## config.mk

```make
export PLATFORM = asap7
export DESIGN_NAME = i2c_master_ctrl
export DESIGN_NICKNAME = d
export VERILOG_FILES = /design/src/rtl/i2c_master_ctrl.sv
export SDC_FILE = /design/constraint.sdc
export NUM_CORES = 1
export LEC_CHECK = 0
export BUFFER_PORTS_ARGS = -buffer_cell BUFx3_ASAP7_75t_R
export CAP_MARGIN = 20
export CORE_ASPECT_RATIO = 2
export CORE_UTILIZATION = 45
export CORNER = TC
export CTS_BUF_LIST = BUFx2_ASAP7_75t_R
export CTS_CLUSTER_DIAMETER = 10
export DETAILED_ROUTE_END_ITERATION = 10
export PLACE_DENSITY = 0.65
export REMOVE_ABC_BUFFERS = 1
export SLEW_MARGIN = 20
export SYNTH_ARGS = -nofsm -noshare
export SYNTH_HDL_FRONTEND = slang
export SYNTH_SLANG_ARGS = --single-unit
```

## constraint.sdc

```tcl
# times in ps, capacitances in fF
create_clock -name clk -period 300 [get_ports clk]
set_input_delay 30 -clock clk [delete_from_list [all_inputs] [get_ports clk]]
set_output_delay 30 -clock clk [all_outputs]
set_load 5 [all_outputs]
```

## src/rtl/i2c_master_ctrl.sv

```systemverilog
// Single-master I2C initiator for 7-bit serial memories with 16-bit internal addressing.
// One command at a time: a single-byte write, or a single-byte random read that uses a
// repeated start. SCL/SDA are open-drain enables; slave clock stretching is honoured.
//
// Ports:
//   clk, rstn              system clock, asynchronous active-low reset
//   cmd_valid              command request, accepted only while idle
//   cmd_read               1 = read, 0 = write
//   cmd_dev/maddr/wdata    device address, memory address (MSB byte first), write byte
//   busy, done             transaction in progress, one-cycle completion pulse
//   ack_err                slave NACK seen in the last transaction (held until next accept)
//   rdata                  read byte, updated only on a successful read
//   scl_i, sda_i           pad inputs
//   scl_oe, sda_oe         1 = pull the line low
module i2c_master_ctrl #(
    parameter int unsigned CLK_DIV = 4
) (
    input  logic        clk,
    input  logic        rstn,
    input  logic        cmd_valid,
    input  logic        cmd_read,
    input  logic [6:0]  cmd_dev,
    input  logic [15:0] cmd_maddr,
    input  logic [7:0]  cmd_wdata,
    output logic        busy,
    output logic        done,
    output logic        ack_err,
    output logic [7:0]  rdata,
    input  logic        scl_i,
    input  logic        sda_i,
    output logic        scl_oe,
    output logic        sda_oe
);

    localparam logic [9:0] QMax = 10'(CLK_DIV - 1);

    typedef enum logic [3:0] {
        StIdle, StStart, StDevW, StAckDw, StMadH, StAckH, StMadL, StAckL,
        StWdat, StAckWd, StRstart, StDevR, StAckDr, StRdat, StMnack, StStop
    } state_e;

    state_e      state_q, state_d;
    logic [9:0]  qcnt_q, qcnt_d;
    logic [1:0]  quar_q, quar_d;
    logic [2:0]  bit_q, bit_d;
    logic [7:0]  rx_q, rx_d;
    logic        nack_q, nack_d;
    logic        ack_err_q, ack_err_d;
    logic [7:0]  rdata_q, rdata_d;
    logic        done_q, done_d;
    logic        sda_q, sda_d;

    logic        read_q;
    logic [6:0]  dev_q;
    logic [15:0] maddr_q;
    logic [7:0]  wdata_q;

    logic        stall, qtick, btick, sample;
    logic        is_tx, is_ack;
    logic [7:0]  txbyte;

    // Slave stretching: the quarter counter freezes in Q2 while the line is held low.
    assign stall  = (quar_q == 2'd2) && !scl_i;
    assign qtick  = !stall && (qcnt_q == QMax);
    assign btick  = qtick && (quar_q == 2'd3);
    assign sample = qtick && (quar_q == 2'd2);

    always_comb begin
        is_tx  = 1'b0;
        is_ack = 1'b0;
        txbyte = 8'h00;
        case (state_q)
            StDevW:  begin is_tx = 1'b1; txbyte = {dev_q, 1'b0}; end
            StMadH:  begin is_tx = 1'b1; txbyte = maddr_q[15:8]; end
            StMadL:  begin is_tx = 1'b1; txbyte = maddr_q[7:0]; end
            StWdat:  begin is_tx = 1'b1; txbyte = wdata_q; end
            StDevR:  begin is_tx = 1'b1; txbyte = {dev_q, 1'b1}; end
            StAckDw, StAckH, StAckL, StAckWd, StAckDr: is_ack = 1'b1;
            default: ;
        endcase
    end

    // Line drive per quarter. SDA goes through a register so it always moves one cycle
    // after the SCL edge of the same quarter, keeping data changes inside SCL-low.
    always_comb begin
        scl_oe = 1'b0;
        sda_d  = 1'b0;
        case (state_q)
            StIdle: ;
            StStart, StRstart: begin
                scl_oe = (quar_q == 2'd0) || (quar_q == 2'd3);
                sda_d  = quar_q[1];
            end
            StStop: begin
                scl_oe = (quar_q == 2'd0);
                sda_d  = !quar_q[1];
            end
            default: begin
                scl_oe = !quar_q[1];
                sda_d  = is_tx ? !txbyte[bit_q] : 1'b0;
            end
        endcase
    end

    always_comb begin
        state_d   = state_q;
        qcnt_d    = qcnt_q;
        quar_d    = quar_q;
        bit_d     = bit_q;
        rx_d      = rx_q;
        nack_d    = nack_q;
        ack_err_d = ack_err_q;
        rdata_d   = rdata_q;
        done_d    = 1'b0;
        if (state_q == StIdle) begin
            qcnt_d = '0;
            quar_d = 2'd0;
            bit_d  = 3'd7;
            if (cmd_valid) begin
                state_d   = StStart;
                ack_err_d = 1'b0;
            end
        end else begin
            if (!stall) begin
                qcnt_d = (qcnt_q == QMax) ? '0 : qcnt_q + 10'd1;
            end
            if (qtick) begin
                quar_d = quar_q + 2'd1;
            end
            if (sample) begin
                nack_d = sda_i;
                if (state_q == StRdat) begin
                    rx_d = {rx_q[6:0], sda_i};
                end
            end
            if (btick) begin
                bit_d = 3'd7;
                if ((is_tx || state_q == StRdat) && bit_q != 3'd0) begin
                    bit_d = bit_q - 3'd1;
                end else begin
                    unique case (state_q)
                        StStart:  state_d = StDevW;
                        StDevW:   state_d = StAckDw;
                        StAckDw:  state_d = nack_q ? StStop : StMadH;
                        StMadH:   state_d = StAckH;
                        StAckH:   state_d = nack_q ? StStop : StMadL;
                        StMadL:   state_d = StAckL;
                        StAckL:   state_d = nack_q ? StStop : (read_q ? StRstart : StWdat);
                        StWdat:   state_d = StAckWd;
                        StAckWd:  state_d = StStop;
                        StRstart: state_d = StDevR;
                        StDevR:   state_d = StAckDr;
                        StAckDr:  state_d = nack_q ? StStop : StRdat;
                        StRdat:   state_d = StMnack;
                        StMnack: begin
                            state_d = StStop;
                            rdata_d = rx_q;
                        end
                        StStop: begin
                            state_d = StIdle;
                            done_d  = 1'b1;
                        end
                        default:  state_d = StIdle;
                    endcase
                    if (is_ack && nack_q) begin
                        ack_err_d = 1'b1;
                    end
                end
            end
        end
    end

    always_ff @(posedge clk or negedge rstn) begin
        if (!rstn) begin
            state_q   <= StIdle;
            qcnt_q    <= '0;
            quar_q    <= 2'd0;
            bit_q     <= 3'd7;
            rx_q      <= 8'h00;
            nack_q    <= 1'b0;
            ack_err_q <= 1'b0;
            rdata_q   <= 8'h00;
            done_q    <= 1'b0;
            sda_q     <= 1'b0;
            read_q    <= 1'b0;
            dev_q     <= 7'h00;
            maddr_q   <= 16'h0000;
            wdata_q   <= 8'h00;
        end else begin
            state_q   <= state_d;
            qcnt_q    <= qcnt_d;
            quar_q    <= quar_d;
            bit_q     <= bit_d;
            rx_q      <= rx_d;
            nack_q    <= nack_d;
            ack_err_q <= ack_err_d;
            rdata_q   <= rdata_d;
            done_q    <= done_d;
            sda_q     <= sda_d;
            if (state_q == StIdle && cmd_valid) begin
                read_q  <= cmd_read;
                dev_q   <= cmd_dev;
                maddr_q <= cmd_maddr;
                wdata_q <= cmd_wdata;
            end
        end
    end

    assign busy    = (state_q != StIdle);
    assign done    = done_q;
    assign ack_err = ack_err_q;
    assign rdata   = rdata_q;
    assign sda_oe  = sda_q;

endmodule
```

## asap7_excerpts/config.mk

```make
# Excerpt of asap7/config.mk
# A value set with ?= is a default, which the design's own settings replace.
export DONT_USE_CELLS          = *x1p*_ASAP7* *xp*_ASAP7*
export DONT_USE_CELLS          += SDF* ICG*
export IO_PLACER_H             ?= M4
export IO_PLACER_V             ?= M5
export PLACE_DENSITY ?= 0.60
export MIN_ROUTING_LAYER       ?= M2
export MIN_CLK_ROUTING_LAYER   ?= M4
export MAX_ROUTING_LAYER       ?= M7
```

## asap7_excerpts/tech.lef

```lef
# Excerpt of asap7/lef/asap7_tech_1x_201209.lef
LAYER M2
  TYPE ROUTING ;
  DIRECTION HORIZONTAL ;
  WIDTH 0.018 ;
  PITCH 0.045 0.036 ;
END M2
LAYER M3
  TYPE ROUTING ;
  DIRECTION VERTICAL ;
  PITCH 0.036 ;
  WIDTH 0.018 ;
END M3
LAYER M4
  TYPE ROUTING ;
  DIRECTION HORIZONTAL ;
  PITCH 0.048 ;
  WIDTH 0.024 ;
END M4
LAYER M5
  TYPE ROUTING ;
  DIRECTION VERTICAL ;
  PITCH 0.048 ;
  WIDTH 0.024 ;
END M5
LAYER M6
  TYPE ROUTING ;
  DIRECTION HORIZONTAL ;
  PITCH 0.064 ;
  WIDTH 0.032 ;
END M6
LAYER M7
  TYPE ROUTING ;
  DIRECTION VERTICAL ;
  PITCH 0.064 ;
  WIDTH 0.032 ;
  TYPE ROUTING ;
  DIRECTION VERTICAL ;
END M7
# Excerpt of asap7/lef/asap7sc7p5t_28_R_1x_220121a.lef
SITE asap7sc7p5t
  CLASS CORE ;
  SIZE 0.054 BY 0.270 ;
END asap7sc7p5t
```

## asap7_excerpts/setRC.tcl

```tcl
# Excerpt of asap7/setRC.tcl
# kohm/um and fF/um, for estimates until the routed wires are extracted.
set_layer_rc -layer M2 -resistance 4.62311E-02 -capacitance 1.84542E-01
set_layer_rc -layer M3 -resistance 3.63251E-02 -capacitance 1.53955E-01
set_layer_rc -layer M4 -resistance 2.03083E-02 -capacitance 1.89434E-01
set_layer_rc -layer M5 -resistance 1.93005E-02 -capacitance 1.71593E-01
set_layer_rc -layer M6 -resistance 1.18619E-02 -capacitance 1.76146E-01
set_layer_rc -layer M7 -resistance 1.25311E-02 -capacitance 1.47030E-01
set_wire_rc -signal -resistance 3.23151E-02 -capacitance 1.73323E-01
set_wire_rc -clock -resistance 5.13971E-02 -capacitance 1.44549E-01
```

## asap7_excerpts/cells.lib

```liberty
/* Parts of the Liberty data used for synthesis and timing (excerpt, values as in the source). It
   holds, for a selection of cell families, the type with the most instances after synthesis of the
   first run. Some cells of the worst setup path after synthesis of the first run are included. Some
   of that path's arcs have their delay table, with only the index points near the path's slews and
   loads. Of an arc's conditions, only those that set its delay on the path are kept. Further tables
   are examples, with their first few index points only. Units and nominal conditions, the same in
   each file, are given once. Everything else is left out. */
/* asap7/lib/NLDM/asap7sc7p5t_AO_RVT_TT_nldm_211120.lib.gz */
library (asap7sc7p5t_AO_RVT_TT_nldm_211120) {
  delay_model : table_lookup;
  capacitive_load_unit (1,ff);
  leakage_power_unit : "1pW";
  time_unit : "1ps";
  voltage_unit : "1V";
  nom_temperature : 25;
  nom_voltage : 0.7;
  operating_conditions (PVT_0P7V_25C) {
    process : 1;
    temperature : 25;
    voltage : 0.7;
  }
  cell (AO21x1_ASAP7_75t_R) {
    area : 0.08748;
    leakage_power () {
      value : 121.333;
    }
    pin (Y) {
      direction : output;
      function : "(A1 * A2) + (B)";
    }
    pin (A1) {
      direction : input;
      capacitance : 0.556025;
    }
    pin (A2) {
      direction : input;
      capacitance : 0.57002;
    }
    pin (B) {
      direction : input;
      capacitance : 0.570737;
    }
  }
}
/* asap7/lib/NLDM/asap7sc7p5t_INVBUF_RVT_TT_nldm_220122.lib.gz */
library (asap7sc7p5t_INVBUF_RVT_TT_nldm_211120) {
  lu_table_template (delay_template_7x7_x1) {
    variable_1 : input_net_transition;
    variable_2 : total_output_net_capacitance;
  }
  cell (BUFx12f_ASAP7_75t_R) {
    area : 0.26244;
    pin (Y) {
      direction : output;
      function : "A";
      timing () {
        related_pin : "A";
        timing_sense : positive_unate;
        timing_type : combinational;
        cell_fall (delay_template_7x7_x1) {
          index_1 ("5, 10, 20");
          index_2 ("5.76, 11.52");
          values ( \
            "16.2531, 18.6136", \
            "18.1214, 20.4883", \
            "21.6225, 23.9807" \
          );
        }
      }
    }
    pin (A) {
      direction : input;
      capacitance : 2.34288;
    }
  }
  cell (INVx1_ASAP7_75t_R) {
    area : 0.04374;
    leakage_power () {
      value : 51.1588;
    }
    pin (Y) {
      direction : output;
      function : "!A";
    }
    pin (A) {
      direction : input;
      capacitance : 0.619928;
    }
  }
}
/* asap7/lib/NLDM/asap7sc7p5t_OA_RVT_TT_nldm_211120.lib.gz */
library (asap7sc7p5t_OA_RVT_TT_nldm_211120) {
  lu_table_template (delay_template_7x7_x1) {
    variable_1 : input_net_transition;
    variable_2 : total_output_net_capacitance;
  }
  cell (OA21x2_ASAP7_75t_R) {
    area : 0.10206;
    pin (Y) {
      direction : output;
      function : "(A1 * B) + (A2 * B)";
      timing () {
        related_pin : "B";
        timing_sense : positive_unate;
        timing_type : combinational;
        when : "(A1 * !A2)";
        cell_rise (delay_template_7x7_x1) {
          index_1 ("5, 10, 20");
          index_2 ("1.44, 2.88");
          values ( \
            "21.7928, 25.4705", \
            "22.9436, 26.6196", \
            "25.2324, 28.9025" \
          );
        }
      }
    }
    pin (A1) {
      direction : input;
      capacitance : 0.554684;
    }
    pin (A2) {
      direction : input;
      capacitance : 0.584891;
    }
    pin (B) {
      direction : input;
      capacitance : 0.572654;
    }
  }
}
/* asap7/lib/NLDM/asap7sc7p5t_SEQ_RVT_TT_nldm_220123.lib */
library (asap7sc7p5t_SEQ_RVT_TT_nldm_220123) {
  lu_table_template (delay_template_7x7) {
    variable_1 : input_net_transition;
    variable_2 : total_output_net_capacitance;
  }
  power_lut_template (passive_power_template_7x1) {
    variable_1 : input_transition_time;
  }
  cell (DFFASRHQNx1_ASAP7_75t_R) {
    area : 0.37908;
    leakage_power () {
      value : 288.555;
    }
    pin (QN) {
      direction : output;
      function : "IQN";
      timing () {
        related_pin : "CLK";
        timing_sense : non_unate;
        timing_type : rising_edge;
        cell_rise (delay_template_7x7) {
          index_1 ("5, 10");
          index_2 ("1.44, 2.88, 5.76, 11.52");
          values ( \
            "56.4726, 65.0016, 79.1087, 103.387", \
            "58.1956, 66.7304, 80.8384, 105.117" \
          );
        }
      }
    }
    pin (CLK) {
      direction : input;
      capacitance : 0.462899;
      internal_power () {
        when : "(!D * !RESETN * !SETN * !QN)";
        rise_power (passive_power_template_7x1) {
          index_1 ("5, 10, 20");
          values ( \
            "0.267014, 0.264108, 0.259228" \
          );
        }
      }
    }
    pin (D) {
      direction : input;
      capacitance : 0.561679;
    }
    pin (RESETN) {
      direction : input;
      capacitance : 0.73979;
    }
    pin (SETN) {
      direction : input;
      capacitance : 1.07945;
    }
    ff (IQN,IQNN) {
      clear : "!SETN";
      clocked_on : "CLK";
      next_state : "!D";
      preset : "!RESETN";
    }
  }
}
/* asap7/lib/NLDM/asap7sc7p5t_SIMPLE_RVT_TT_nldm_211120.lib.gz */
library (asap7sc7p5t_SIMPLE_RVT_TT_nldm_211120) {
  lu_table_template (delay_template_7x7_x1) {
    variable_1 : input_net_transition;
    variable_2 : total_output_net_capacitance;
  }
  cell (NAND2x1_ASAP7_75t_R) {
    area : 0.08748;
    pin (Y) {
      direction : output;
      function : "(!A) + (!B)";
      timing () {
        related_pin : "B";
        timing_sense : negative_unate;
        timing_type : combinational;
        cell_rise (delay_template_7x7_x1) {
          index_1 ("5, 10");
          index_2 ("0.72, 1.44, 2.88");
          values ( \
            "8.419, 11.4826, 17.3441", \
            "10.162, 13.1686, 19.0423" \
          );
        }
      }
    }
    pin (A) {
      direction : input;
      capacitance : 0.990183;
    }
    pin (B) {
      direction : input;
      capacitance : 0.990331;
    }
  }
  cell (NOR2x1_ASAP7_75t_R) {
    area : 0.08748;
    leakage_power () {
      value : 82.0628;
    }
    pin (Y) {
      direction : output;
      function : "(!A * !B)";
    }
    pin (A) {
      direction : input;
      capacitance : 1.00136;
    }
    pin (B) {
      direction : input;
      capacitance : 1.01718;
    }
  }
  cell (OR5x1_ASAP7_75t_R) {
    area : 0.11664;
    pin (Y) {
      direction : output;
      function : "(A) + (B) + (C) + (D) + (E)";
      timing () {
        related_pin : "E";
        timing_sense : positive_unate;
        timing_type : combinational;
        cell_fall (delay_template_7x7_x1) {
          index_1 ("10, 20, 40");
          index_2 ("0.72, 1.44, 2.88");
          values ( \
            "46.5301, 51.051, 58.3369", \
            "48.4148, 52.9409, 60.2208", \
            "51.6454, 56.1852, 63.4548" \
          );
        }
      }
    }
    pin (A) {
      direction : input;
      capacitance : 0.516661;
    }
    pin (B) {
      direction : input;
      capacitance : 0.469667;
    }
    pin (C) {
      direction : input;
      capacitance : 0.468006;
    }
    pin (D) {
      direction : input;
      capacitance : 0.468636;
    }
    pin (E) {
      direction : input;
      capacitance : 0.505944;
    }
  }
}
```

### The excerpt's cells in the synthesized netlist of the first run

Cells by type:

| cell type | number | total area (um2) |
|---|---|---|
| DFFASRHQNx1 | 71 | 26.915 |
| AO21x1 | 54 | 4.724 |
| INVx1 | 38 | 1.662 |
| NOR2x1 | 37 | 3.237 |
| OA21x2 | 32 | 3.266 |
| NAND2x1 | 26 | 2.274 |
| OR5x1 | 5 | 0.583 |
| BUFx12f | 1 | 0.262 |
| types not in the excerpt (25) | 140 | 14.303 |
| total | 404 | 57.226 |

### Cell delays on the worst setup path before layout of the first run

OpenSTA, ideal clock, no wires.

| start of the path | value |
|---|---|
| path kind | reg-to-reg |
| launch clock arrival | 0.0 ps |

Arc by arc:

| cell type | arc | edges | input transition (ps) | fanout | output load (fF) | cell delay (ps) | arrival at the output (ps) |
|---|---|---|---|---|---|---|---|
| DFFASRHQNx1 | CLK to QN | rise to rise | 0.0 | 6 | 4.58 | 71.6 | 71.6 |
| AND4x2 | B to Y | rise to rise | 53.4 | 3 | 2.28 | 47.7 | 119.2 |
| NAND3x1 | B to Y | rise to fall | 21.3 | 3 | 1.59 | 14.7 | 134.0 |
| OR5x1 | E to Y | fall to fall | 20.2 | 3 | 2.08 | 56.2 | 190.2 |
| OR5x1 | E to Y | fall to fall | 26.1 | 1 | 1.20 | 52.4 | 242.6 |
| BUFx6f | A to Y | fall to fall | 19.9 | 7 | 8.28 | 25.1 | 267.7 |
| BUFx12f | A to Y | fall to fall | 14.2 | 10 | 6.66 | 20.0 | 287.7 |
| NAND2x1 | B to Y | fall to rise | 9.2 | 1 | 0.57 | 9.3 | 297.0 |
| OA21x2 | B to Y | rise to rise | 16.9 | 1 | 0.56 | 22.3 | 319.2 |

| at the end point | value |
|---|---|
| arrival time | 319.2 ps |
| data required time | 281.2 ps |
| slack | -38.0 ps |

==> results of run 1 <==
## area by class of cell
type / count / area [um^2]
fill: 729 / 46.32
timing repair buffer: 180 / 15.28
clock buffer: 9 / 0.6561
sequential: 71 / 26.91
clock inverter: 7 / 0.4811
inverter: 38 / 1.662
tie: 71 / 3.106
multi-input combinational: 267 / 26.51
tap: 116 / 3.383
## synthesized netlist by cell type, drive strengths merged
cell and number:
OR5 5, AND2 10, XOR2 2, AO32 4
INV 38, XNOR2 3, OR3 24, OR2 6
AO221 3, DFFASRHQN 71, AO22 1, AOI22 1
NAND2 26, BUF 27, AND4 4, AND5 2
OA22 3, OA211 12, OA21 32, NAND3 1
AOI21 3, OAI21 7, NOR2 38, AO21 54
MAJ 1, AND3 14, OR4 11, TIEHI 1
## power groups by stage
stage	clock network, mW	registers [mW]	logic [mW]
2_1_floorplan	0	0.495	0.446
3_3_place_gp	0	0.469	0.652
3_5_place_dp	0	0.470	0.657
4_1_cts	0.143	0.465	0.767
5_1_grt	0.151	0.470	0.816
6_report	0.140	0.464	0.784
## placed cells by master, fill, tap and decap left out
cell type,count
NOR2x1,37
OA211x2,12
AND4x1,2
BUFx2,81
BUFx3,98
OR3x1,23
XOR2x2,2
XNOR2x2,3
AO221x1,3
AO22x1,1
OA21x2,32
AND4x2,2
NAND2x1,21
AND5x1,1
AOI22x1,1
OAI21x1,7
MAJx2,1
INVx3,1
AND3x1,14
NOR2x2,1
NAND3x1,1
BUFx6f,10
OR3x2,1
OR5x1,5
AO21x1,54
AOI21x1,3
INVx1,38
NAND2x2,5
OR4x1,11
AND2x2,10
AND5x2,1
INVx4,2
AO32x1,4
OA22x2,3
TIEHIx1,71
DFFASRHQNx1,71
INVx2,4
OR2x2,6
## layer usage
layer / wire length [um] / share of wire [%] / GRT usage [%]
M4: 63 / 5.1 / 2.378
M7: 0 / 0 / 0
M2: 397 / 32 / 15.54
M3: 737 / 60 / 21.39
M5: 27 / 2.2 / 2.289
M6: 0 / 0 / 0
## worst register-to-register path, stage by stage, from the launching register on
cell and delay (ps):
DFFASRHQNx1 72, BUFx3 31, BUFx3 20, BUFx6f 16, XOR2x2 25, OR3x2 44, OA211x2 36, AO221x1 30
OA211x2 37, AO21x1 21
## registers in the layout, summed over array words and instances (netlist names)
register	flops
nack_q	1
done	1
read_q	1
qcnt_q	10
bit_q	3
sda_oe	1
quar_q	2
dev_q	7
ack_err	1
maddr_q	16
wdata_q	8
state_q	4
rx_q	8
rdata	8
## worst min-delay path by stage
stage	endpoint	cells after the start	start	slack, ps
after floorplan	bit_q[0]	0	rstn	3
after global placement	maddr_q[8]	2	cmd_maddr[8]	53
after detailed placement	dev_q[2]	2	cmd_dev[2]	53
after CTS	read_q	4	cmd_read	6
after global routing	maddr_q[1]	4	cmd_maddr[1]	2
final	dev_q[5]	4	cmd_dev[5]	8
## cell families after synthesis
kind of cell,synth area share [%]
fa+ha+maj,0.2293
other cells,0.07643
xor+xnor,1.401
buf+inv,7.439
compound gates,21.27
simple gates,22.55
flops,47.03
## repair_timing
| action | in CTS | in global routing |
|---|---|---|
| hold buffers | 72 | 0 |
| gates cloned | 1 | 0 |
| hold endpoints to repair | 79 | 0 |
| resized for setup | 10 | 5 |
| setup buffers | 10 | 2 |
| pin swaps | 18 | 7 |
| endpoints found under the setup margin | 13 | 16 |
==> run_results.csv, run 1 <==
group,metric,value,unit
worst_setup_path,cp_num_cells,8,
layout,postLayoutCoreUtil,62.74,%
floorplanning,die-area,179.0,um^2
worst_setup_path,worstRegToRegCells,9,
layout,layout.nets,675,
layout,diodes,0,
power_and_ir_drop,p_clk_share,10.1,%
worst_setup_path,cp_slowest_cell,"DFFASRHQNx1",
worst_setup_path,path_class,"flop to primary output",
clock_network,clk_latency,67,ps
sta,rsz0062_at_grt,"true",
placed_design,dp_hpwl,895.6,um
global_route,grt_overflow,0,
placed_design,dp.cells,658,
synth,synth_area,57.23,um^2
power_and_ir_drop,peakVddDrop,4.030,mV
floorplanning,start_util,46.04,%
synth,netlist_top_cells_area,"DFFASRHQNx1, AO21x1, OA21x2",
sta,tightest_slew,147.9,ps
run,maxCapViolations,0,
power_and_ir_drop,p_leak,59.42,nW
worst_setup_path,cp-endpoint,"scl_oe",
synth,avgSynthCellArea,0.1417,um^2
sta,clock_skew,7.512,ps
floorplanning,die_y,17.95,um
worst_setup_path,r2r_slack,-35,ps
worst_setup_path,crit_path_max_incr_delay,70,ps
global_route,grt_max_degree,45,
sta,max_slew_margin,53.78,%
sta,setup_ws,-41.83,ps
synth,synth_area_leader_cell,"DFFASRHQNx1",
run_status,outcome,"finished, violations left",
power_and_ir_drop,p_comb_share,56.5,%
clock_network,cts.clk_slew.worst_paths,39,ps
clock_network,htreeDepth,3,
power_and_ir_drop,p_int,843.1,uW
floorplanning,io_pins,50,
floorplanning,core_area,124.3,um^2
global_route,grt_use_total,8.705,%
worst_hold_path,hold_path_class,"input port to flop",
placed_design,post-place-ws,-8.490,ps
worst_setup_path,path_cells,"BUFx3 -> BUFx6f -> AO21x1 -> AND3x1 -> INVx1 -> OA211x2 -> OA21x2 -> BUFx6f",
clock_network,cts_tree,"done",
worst_setup_path,critPathMaxFanout,4,
routing,drt_iter0_drc,77,
worst_setup_path,worstSetupStartpointType,"flop",
floorplanning,num_rows,58,
placed_design,gp_congestion,0.5358,
power_and_ir_drop,p_seq_share,33.4,%
worst_setup_path,cp-startpoint,"state_q[0]",
worst_setup_path,worstPathArrival,312,ps
sta,tns,-196.1,ps
synth,ys_types,33,
floorplanning,die_x,9.974,um
clock_network,cts_buffers,9,
synth,yosysWarningCount,1,
sta,finalHoldViolCount,0,
sta,min_period,341.8,ps
layout,fin_cells,759,
sta,holdWs,7.888,ps
routing,wl_per_cell,1.615,um
worst_setup_path,endpoint_kind,"primary output",
sta,setup_viol,13,
routing,vias,4453,
worst_setup_path,cp.required,270,ps
routing,ant_nets,0,
sta,drv_slew,0,
routing,drtPass1Iterations,3,
worst_setup_path,crit_family,"buffers and inverters",
global_route,grt_pass1_wl,2.010,mm
placed_design,post_dp_cell_area,69.74,um^2
routing,viasPerCell,5.867,
clock_network,cts_buffer_depth,2,
power_and_ir_drop,p_total,1.388,mW
sta,fin_crit_sh,113.9,%
synth,synth_top_area_share,47.03,%
clock_network,cts.sinks,71,
placed_design,portBuffers,49,
sta,max_freq,2925,MHz
synth,synthCells,404,
worst_setup_path,timing.rr.start,"state_q[0]",
global_route,grt_pass1_vias,4384,
worst_setup_path,r2r-end,"sda_oe",
power_and_ir_drop,p_sw_share,39.25,%
power_and_ir_drop,power_density,17800,mW/mm^2
layout,fin_area,77.99,um^2
layout,drive_gt1_share,42.77,%
layout,area_delta_synth_final,36.28,%
routing,wirelength,1.226,mm
synth,seq_area_frac_synth,47.03,%
synth,ys_ff_latch,71,
clock_network,root_buffer,"BUFx2",
power_and_ir_drop,p_switching,544.7,uW
run_status,failed_checks,"negative setup slack",
worst_setup_path,path_buf_inv,4,
worst_setup_path,cpMostUsedCell,"BUFx6f",
routing,drc,0,
No activity file was read; power rests on OpenSTA's default activity.
==> run 2, diff against run 1 <==
--- a/config.mk
+++ b/config.mk
@@ -6,13 +6,14 @@
 export NUM_CORES = 1
 export LEC_CHECK = 0
 export BUFFER_PORTS_ARGS = -buffer_cell BUFx3_ASAP7_75t_R
-export CAP_MARGIN = 20
+export CAP_MARGIN = 10
 export CORE_ASPECT_RATIO = 2
 export CORE_UTILIZATION = 45
 export CORNER = TC
 export CTS_BUF_LIST = BUFx2_ASAP7_75t_R
 export CTS_CLUSTER_DIAMETER = 10
 export DETAILED_ROUTE_END_ITERATION = 10
+export GPL_TIMING_DRIVEN = 0
 export PLACE_DENSITY = 0.65
 export REMOVE_ABC_BUFFERS = 1
 export SLEW_MARGIN = 20
==> run_results.csv, run 2 (same netlist as run 1, synthesis figures left out) <==
group,metric,value,unit
worst_setup_path,r2r_slack,-31,ps
layout,drive_gt1_share,45.30,%
clock_network,cts_tree,"done",
sta,drv_slew,0,
layout,top_regs,"maddr_q: 16 flops, qcnt_q: 10 flops",
global_route,grt_max_degree,72,
floorplanning,die_y,17.95,um
clock_network,cts_buffer_depth,2,
layout,final_common_cell,"BUFx3",
worst_setup_path,crit_family,"flip-flops",
floorplanning,die_x,9.974,um
routing,wl_per_cell,1.744,um
layout,largest_reg_flops,16,
routing,wirelength,1.334,mm
clock_network,cts.sinks,71,
layout,postLayoutCoreUtil,64.61,%
routing,drc,0,
worst_setup_path,cp_slowest_cell,"DFFASRHQNx1",
worst_setup_path,cpMostUsedCell,"BUFx6f",
clock_network,cts_buffers,9,
sta,setup_viol,22,
layout,largest_register,"maddr_q",
run_status,failed_checks,"negative setup slack",
worst_setup_path,path_cells,"BUFx3 -> BUFx6f -> OR4x1 -> OA211x2 -> OA21x2 -> BUFx6f",
routing,vias,4650,
placed_design,portBuffers,49,
worst_setup_path,path_buf_inv,3,
worst_hold_path,hold_path_class,"input port to async pin",
worst_setup_path,endpoint_kind,"primary output",
layout,most-common-layout-cells,"BUFx3, BUFx2, DFFASRHQNx1, TIEHIx1, AO21x1",
sta,finalHoldViolCount,0,
run_status,outcome,"finished, violations left",
power_and_ir_drop,p_leak,64.81,nW
clock_network,root_buffer,"BUFx2",
worst_setup_path,worstRegToRegCells,6,
floorplanning,num_rows,58,
floorplanning,core_area,124.3,um^2
layout,layout.nets,681,
sta,max_slew_margin,24.11,%
sta,setup_ws,-34.74,ps
routing,viasPerCell,6.078,
worst_setup_path,cp.required,270,ps
floorplanning,io_pins,50,
worst_setup_path,crit_path_max_incr_delay,75,ps
floorplanning,start_util,46.04,%
clock_network,htreeDepth,3,
worst_setup_path,worstSetupStartpointType,"flop",
worst_setup_path,cp_num_cells,6,
placed_design,gp_congestion,0.5544,
placed_design,post_dp_cell_area,65.95,um^2
sta,rsz0062_at_grt,"true",
run,maxCapViolations,0,
sta,min_period,334.7,ps
sta,tns,-436.6,ps
global_route,grt_overflow,0,
routing,drtPass1Iterations,4,
sta,max_freq,2987,MHz
sta,fin_crit_sh,111.6,%
sta,tightest_slew,242.8,ps
global_route,grt_use_total,9.077,%
power_and_ir_drop,peakVddDrop,4.715,mV
routing,ant_nets,0,
routing,drt_iter0_drc,88,
power_and_ir_drop,power_density,18260,mW/mm^2
layout,diodes,0,
layout,fin_area,80.32,um^2
clock_network,clk_latency,69,ps
floorplanning,die-area,179.0,um^2
global_route,grt_pass1_wl,2.076,mm
worst_setup_path,worstPathArrival,305,ps
global_route,grt_pass1_vias,4480,
worst_setup_path,critPathMaxFanout,7,
sta,clock_skew,7.741,ps
placed_design,post-place-ws,-156.7,ps
layout,area_delta_synth_final,40.36,%
clock_network,cts.clk_slew.worst_paths,39,ps
placed_design,dp_hpwl,783.8,um
worst_setup_path,path_class,"flop to primary output",
## run 2: per-layer routing
metal | vias to the layer above | track usage, % | routed length [um]
M7 | - | 0 | 0
M6 | 0 | 0 | 0
M5 | 0 | 2.908 | 40
M4 | 44 | 2.195 | 92
M3 | 265 | 22.00 | 796
M2 | 2539 | 16.38 | 405
M1 | 1802 | - | -
## run 2: final cells by class
class,count,area (um^2)
tie cells,71,3.106
flip-flops and latches,71,26.91
multi-input cells,269,27.22
clock inverters,7,0.5832
well taps,116,3.383
clock buffers,9,0.6561
repair buffers,184,16.64
inverters,38,1.823
fillers,741,43.99
## run 2: path summary, 6_finish.rpt
| kind | startpoint | end |
|---|---|---|
| min in group clk | cmd_read | read_q |
| setup reg to reg | qcnt_q[0] | state_q[1] |
| setup / recovery | state_q[3] | scl_oe |
| max in group asynchronous | rstn | bit_q[1] |
| hold / removal | rstn | qcnt_q[9] |
| hold reg to reg | rdata[7] | rdata[7] |
## run 2: worst register-to-register path: stages (launching register included)
cell	delay [ps]
DFFASRHQNx1	82
NOR2x2	32
AND5x1	62
OA211x2	75
BUFx3	28
NOR2x1	13
OA22x2	25
## run 2: what timing repair did
item,in CTS,in global routing
pin swaps,14,14
setup endpoints to repair,73,44
endpoints found under the hold margin,38,0
hold buffers,69,0
gates resized for setup,30,19
setup buffers,46,14
cloned,2,4
## run 2: through the flow
| step | std cells | hold slack (ps) | power (mW) |
|---|---|---|---|
| after floorplan | 447 | 3.332 | 0.9407 |
| after global placement | 612 | 53.16 | 1.031 |
| after detailed placement | 614 | 53.37 | 1.043 |
| after CTS | 747 | 1.252 | 1.418 |
| after global routing | 765 | 0.7318 | 1.512 |
| final | 765 | 0.07833 | 1.467 |
## run 2: report_power, final
part	switching (mW)	internal, mW
clock	0.112	0.0412
combinational	0.392	0.457
sequential	0.0828	0.381
total	0.587	0.880
==> run 3, diff against run 2 <==
--- a/config.mk
+++ b/config.mk
@@ -10,7 +10,6 @@
 export CORE_ASPECT_RATIO = 2
 export CORE_UTILIZATION = 45
 export CORNER = TC
-export CTS_BUF_LIST = BUFx2_ASAP7_75t_R
 export CTS_CLUSTER_DIAMETER = 10
 export DETAILED_ROUTE_END_ITERATION = 10
 export GPL_TIMING_DRIVEN = 0
==> run_results.csv, run 3 (same netlist as run 1, synthesis figures left out) <==
group,metric,value,unit
sta,max_slew_margin,76.14,%
sta,setup_viol,21,
routing,drt_iter0_drc,96,
power_and_ir_drop,power_density,18420,mW/mm^2
routing,wirelength,1.336,mm
clock_network,cts_buffer_depth,2,
floorplanning,core_area,124.3,um^2
sta,drv_slew,0,
sta,finalHoldViolCount,0,
run_status,outcome,"finished, violations left",
layout,largest_register,"maddr_q",
worst_setup_path,critPathMaxFanout,8,
sta,holdWs,4.054,ps
worst_hold_path,hold_path_class,"input port to flop",
worst_setup_path,cp.required,347,ps
clock_network,root_buffer,"BUFx4",
clock_network,cts_tree,"done",
placed_design,post-place-ws,-156.7,ps
run_status,failed_checks,"negative setup slack",
layout,diodes,0,
sta,clock_skew,4.775,ps
floorplanning,die_y,17.95,um
layout,area_delta_synth_final,44.79,%
clock_network,cts.clk_slew.worst_paths,24,ps
floorplanning,start_util,46.04,%
floorplanning,io_pins,50,
layout,final_common_cell,"BUFx3",
worst_hold_path,holdPathStages,3,
layout,fill_cells,730,
sta,setup_ws,-24.20,ps
placed_design,dp.cells,614,
layout,layout.nets,692,
layout,postLayoutCoreUtil,66.65,%
worst_setup_path,worstRegToRegCells,7,
power_and_ir_drop,peakVddDrop,4.646,mV
placed_design,post_dp_cell_area,65.95,um^2
routing,vias,4715,
layout,fin_area,82.86,um^2
routing,drtPass1Iterations,4,
clock_network,htreeDepth,3,
global_route,grt_pass1_vias,4441,
worst_setup_path,worstSetupStartpointType,"flop",
floorplanning,die-area,179.0,um^2
layout,drive_gt1_share,46.52,%
worst_setup_path,endpoint_kind,"flop",
global_route,grt_use_total,8.949,%
routing,drc,0,
placed_design,portBuffers,49,
floorplanning,die_x,9.974,um
clock_network,cts.sinks,71,
routing,wl_per_cell,1.722,um
layout,fin_cells,776,
global_route,grt_pass1_wl,2.054,mm
layout,top_regs,"maddr_q: 16 flops, qcnt_q: 10 flops",
worst_setup_path,worstPathArrival,371,ps
sta,max_freq,3085,MHz
placed_design,gp_congestion,0.5544,
routing,viasPerCell,6.076,
layout,most-common-layout-cells,"BUFx3, DFFASRHQNx1, TIEHIx1",
global_route,grt_overflow,0,
sta,min_period,324.2,ps
clock_network,cts_buffers,9,
global_route,grt_max_degree,72,
run,maxCapViolations,0,
sta,rsz0062_at_grt,"true",
worst_setup_path,path_class,"flop to flop",
sta,tightest_slew,76.35,ps
clock_network,clk_latency,65,ps
floorplanning,num_rows,58,
layout,largest_reg_flops,16,
sta,fin_crit_sh,108.1,%
routing,ant_nets,0,
placed_design,dp_hpwl,783.8,um
power_and_ir_drop,p_leak,69.87,nW
[run 3: cell count changes in the layout (fill, tap and decap cells not counted), moves of 2 or more]
cell     delta
BUFx4       +8
BUFx16f     +2
BUFx10      +3
BUFx2       -9
BUFx3       +7
[run 3: power by group]
part	total, mW	internal [mW]	switching [mW]
Combinational	0.868	0.476	0.392
Clock	0.189	0.0779	0.111
Sequential	0.470	0.383	0.0871
[run 3: path summary, 6_finish.rpt]
| path | start | end | slack, ps |
|---|---|---|---|
| setup / recovery | qcnt_q[4] | rx_q[6] | -24 |
| hold / removal | cmd_maddr[5] | maddr_q[5] | 4 |
| setup reg to reg | qcnt_q[4] | rx_q[6] | -24 |
| hold reg to reg | rdata[7] | rdata[7] | 57 |
| max in group asynchronous | rstn | maddr_q[1] | 186 |
| min in group asynchronous | rstn | qcnt_q[4] | 17 |
[run 3: area by class of cell]
class	count	area, um^2	share of cell area [%]
sequential	71	26.91	32.48
tie	71	3.106	3.748
timing repair buffer	195	18.49	22.31
clock buffer	10	1.123	1.355
clock inverter	6	0.5249	0.6335
multi-input combinational	269	27.50	33.19
tap	116	3.383	4.082
inverter	38	1.823	2.200
[run 3: metal layers]
layer / wire, um / vias to the layer above / GRT usage (%)
M7: 0 / - / 0
M6: 0 / 0 / 0
M5: 33 / 0 / 2.633
M4: 84 / 32 / 2.470
M3: 799 / 226 / 21.61
M2: 420 / 2633 / 16.18
M1: - / 1824 / -
[run 3: what timing repair did]
| item | CTS | global route |
|---|---|---|
| endpoints found under the hold margin | 35 | 38 |
| hold buffers | 65 | 5 |
| gates resized for setup | 38 | 21 |
| setup endpoints to repair | 73 | 43 |
| setup buffers | 51 | 19 |
| gates cloned | 1 | 5 |
| pin swaps | 25 | 26 |
[run 3: worst max-delay path: stages (launching register included)]
cell and delay [ps]:
DFFASRHQNx1 69, AND4x2 46, NAND3x1 16, OR5x1 52
OR5x2 59, BUFx12f 28, NAND2x1 12, OA21x2 23
[run 3: through the flow]
| stage | setup TNS, ps | power, mW |
|---|---|---|
| after floorplan | -5605 | 0.9407 |
| after global placement | -9474 | 1.031 |
| after detailed placement | -7574 | 1.043 |
| after CTS | -350.3 | 1.475 |
| after global routing | -493.3 | 1.575 |
| final | -307.5 | 1.526 |
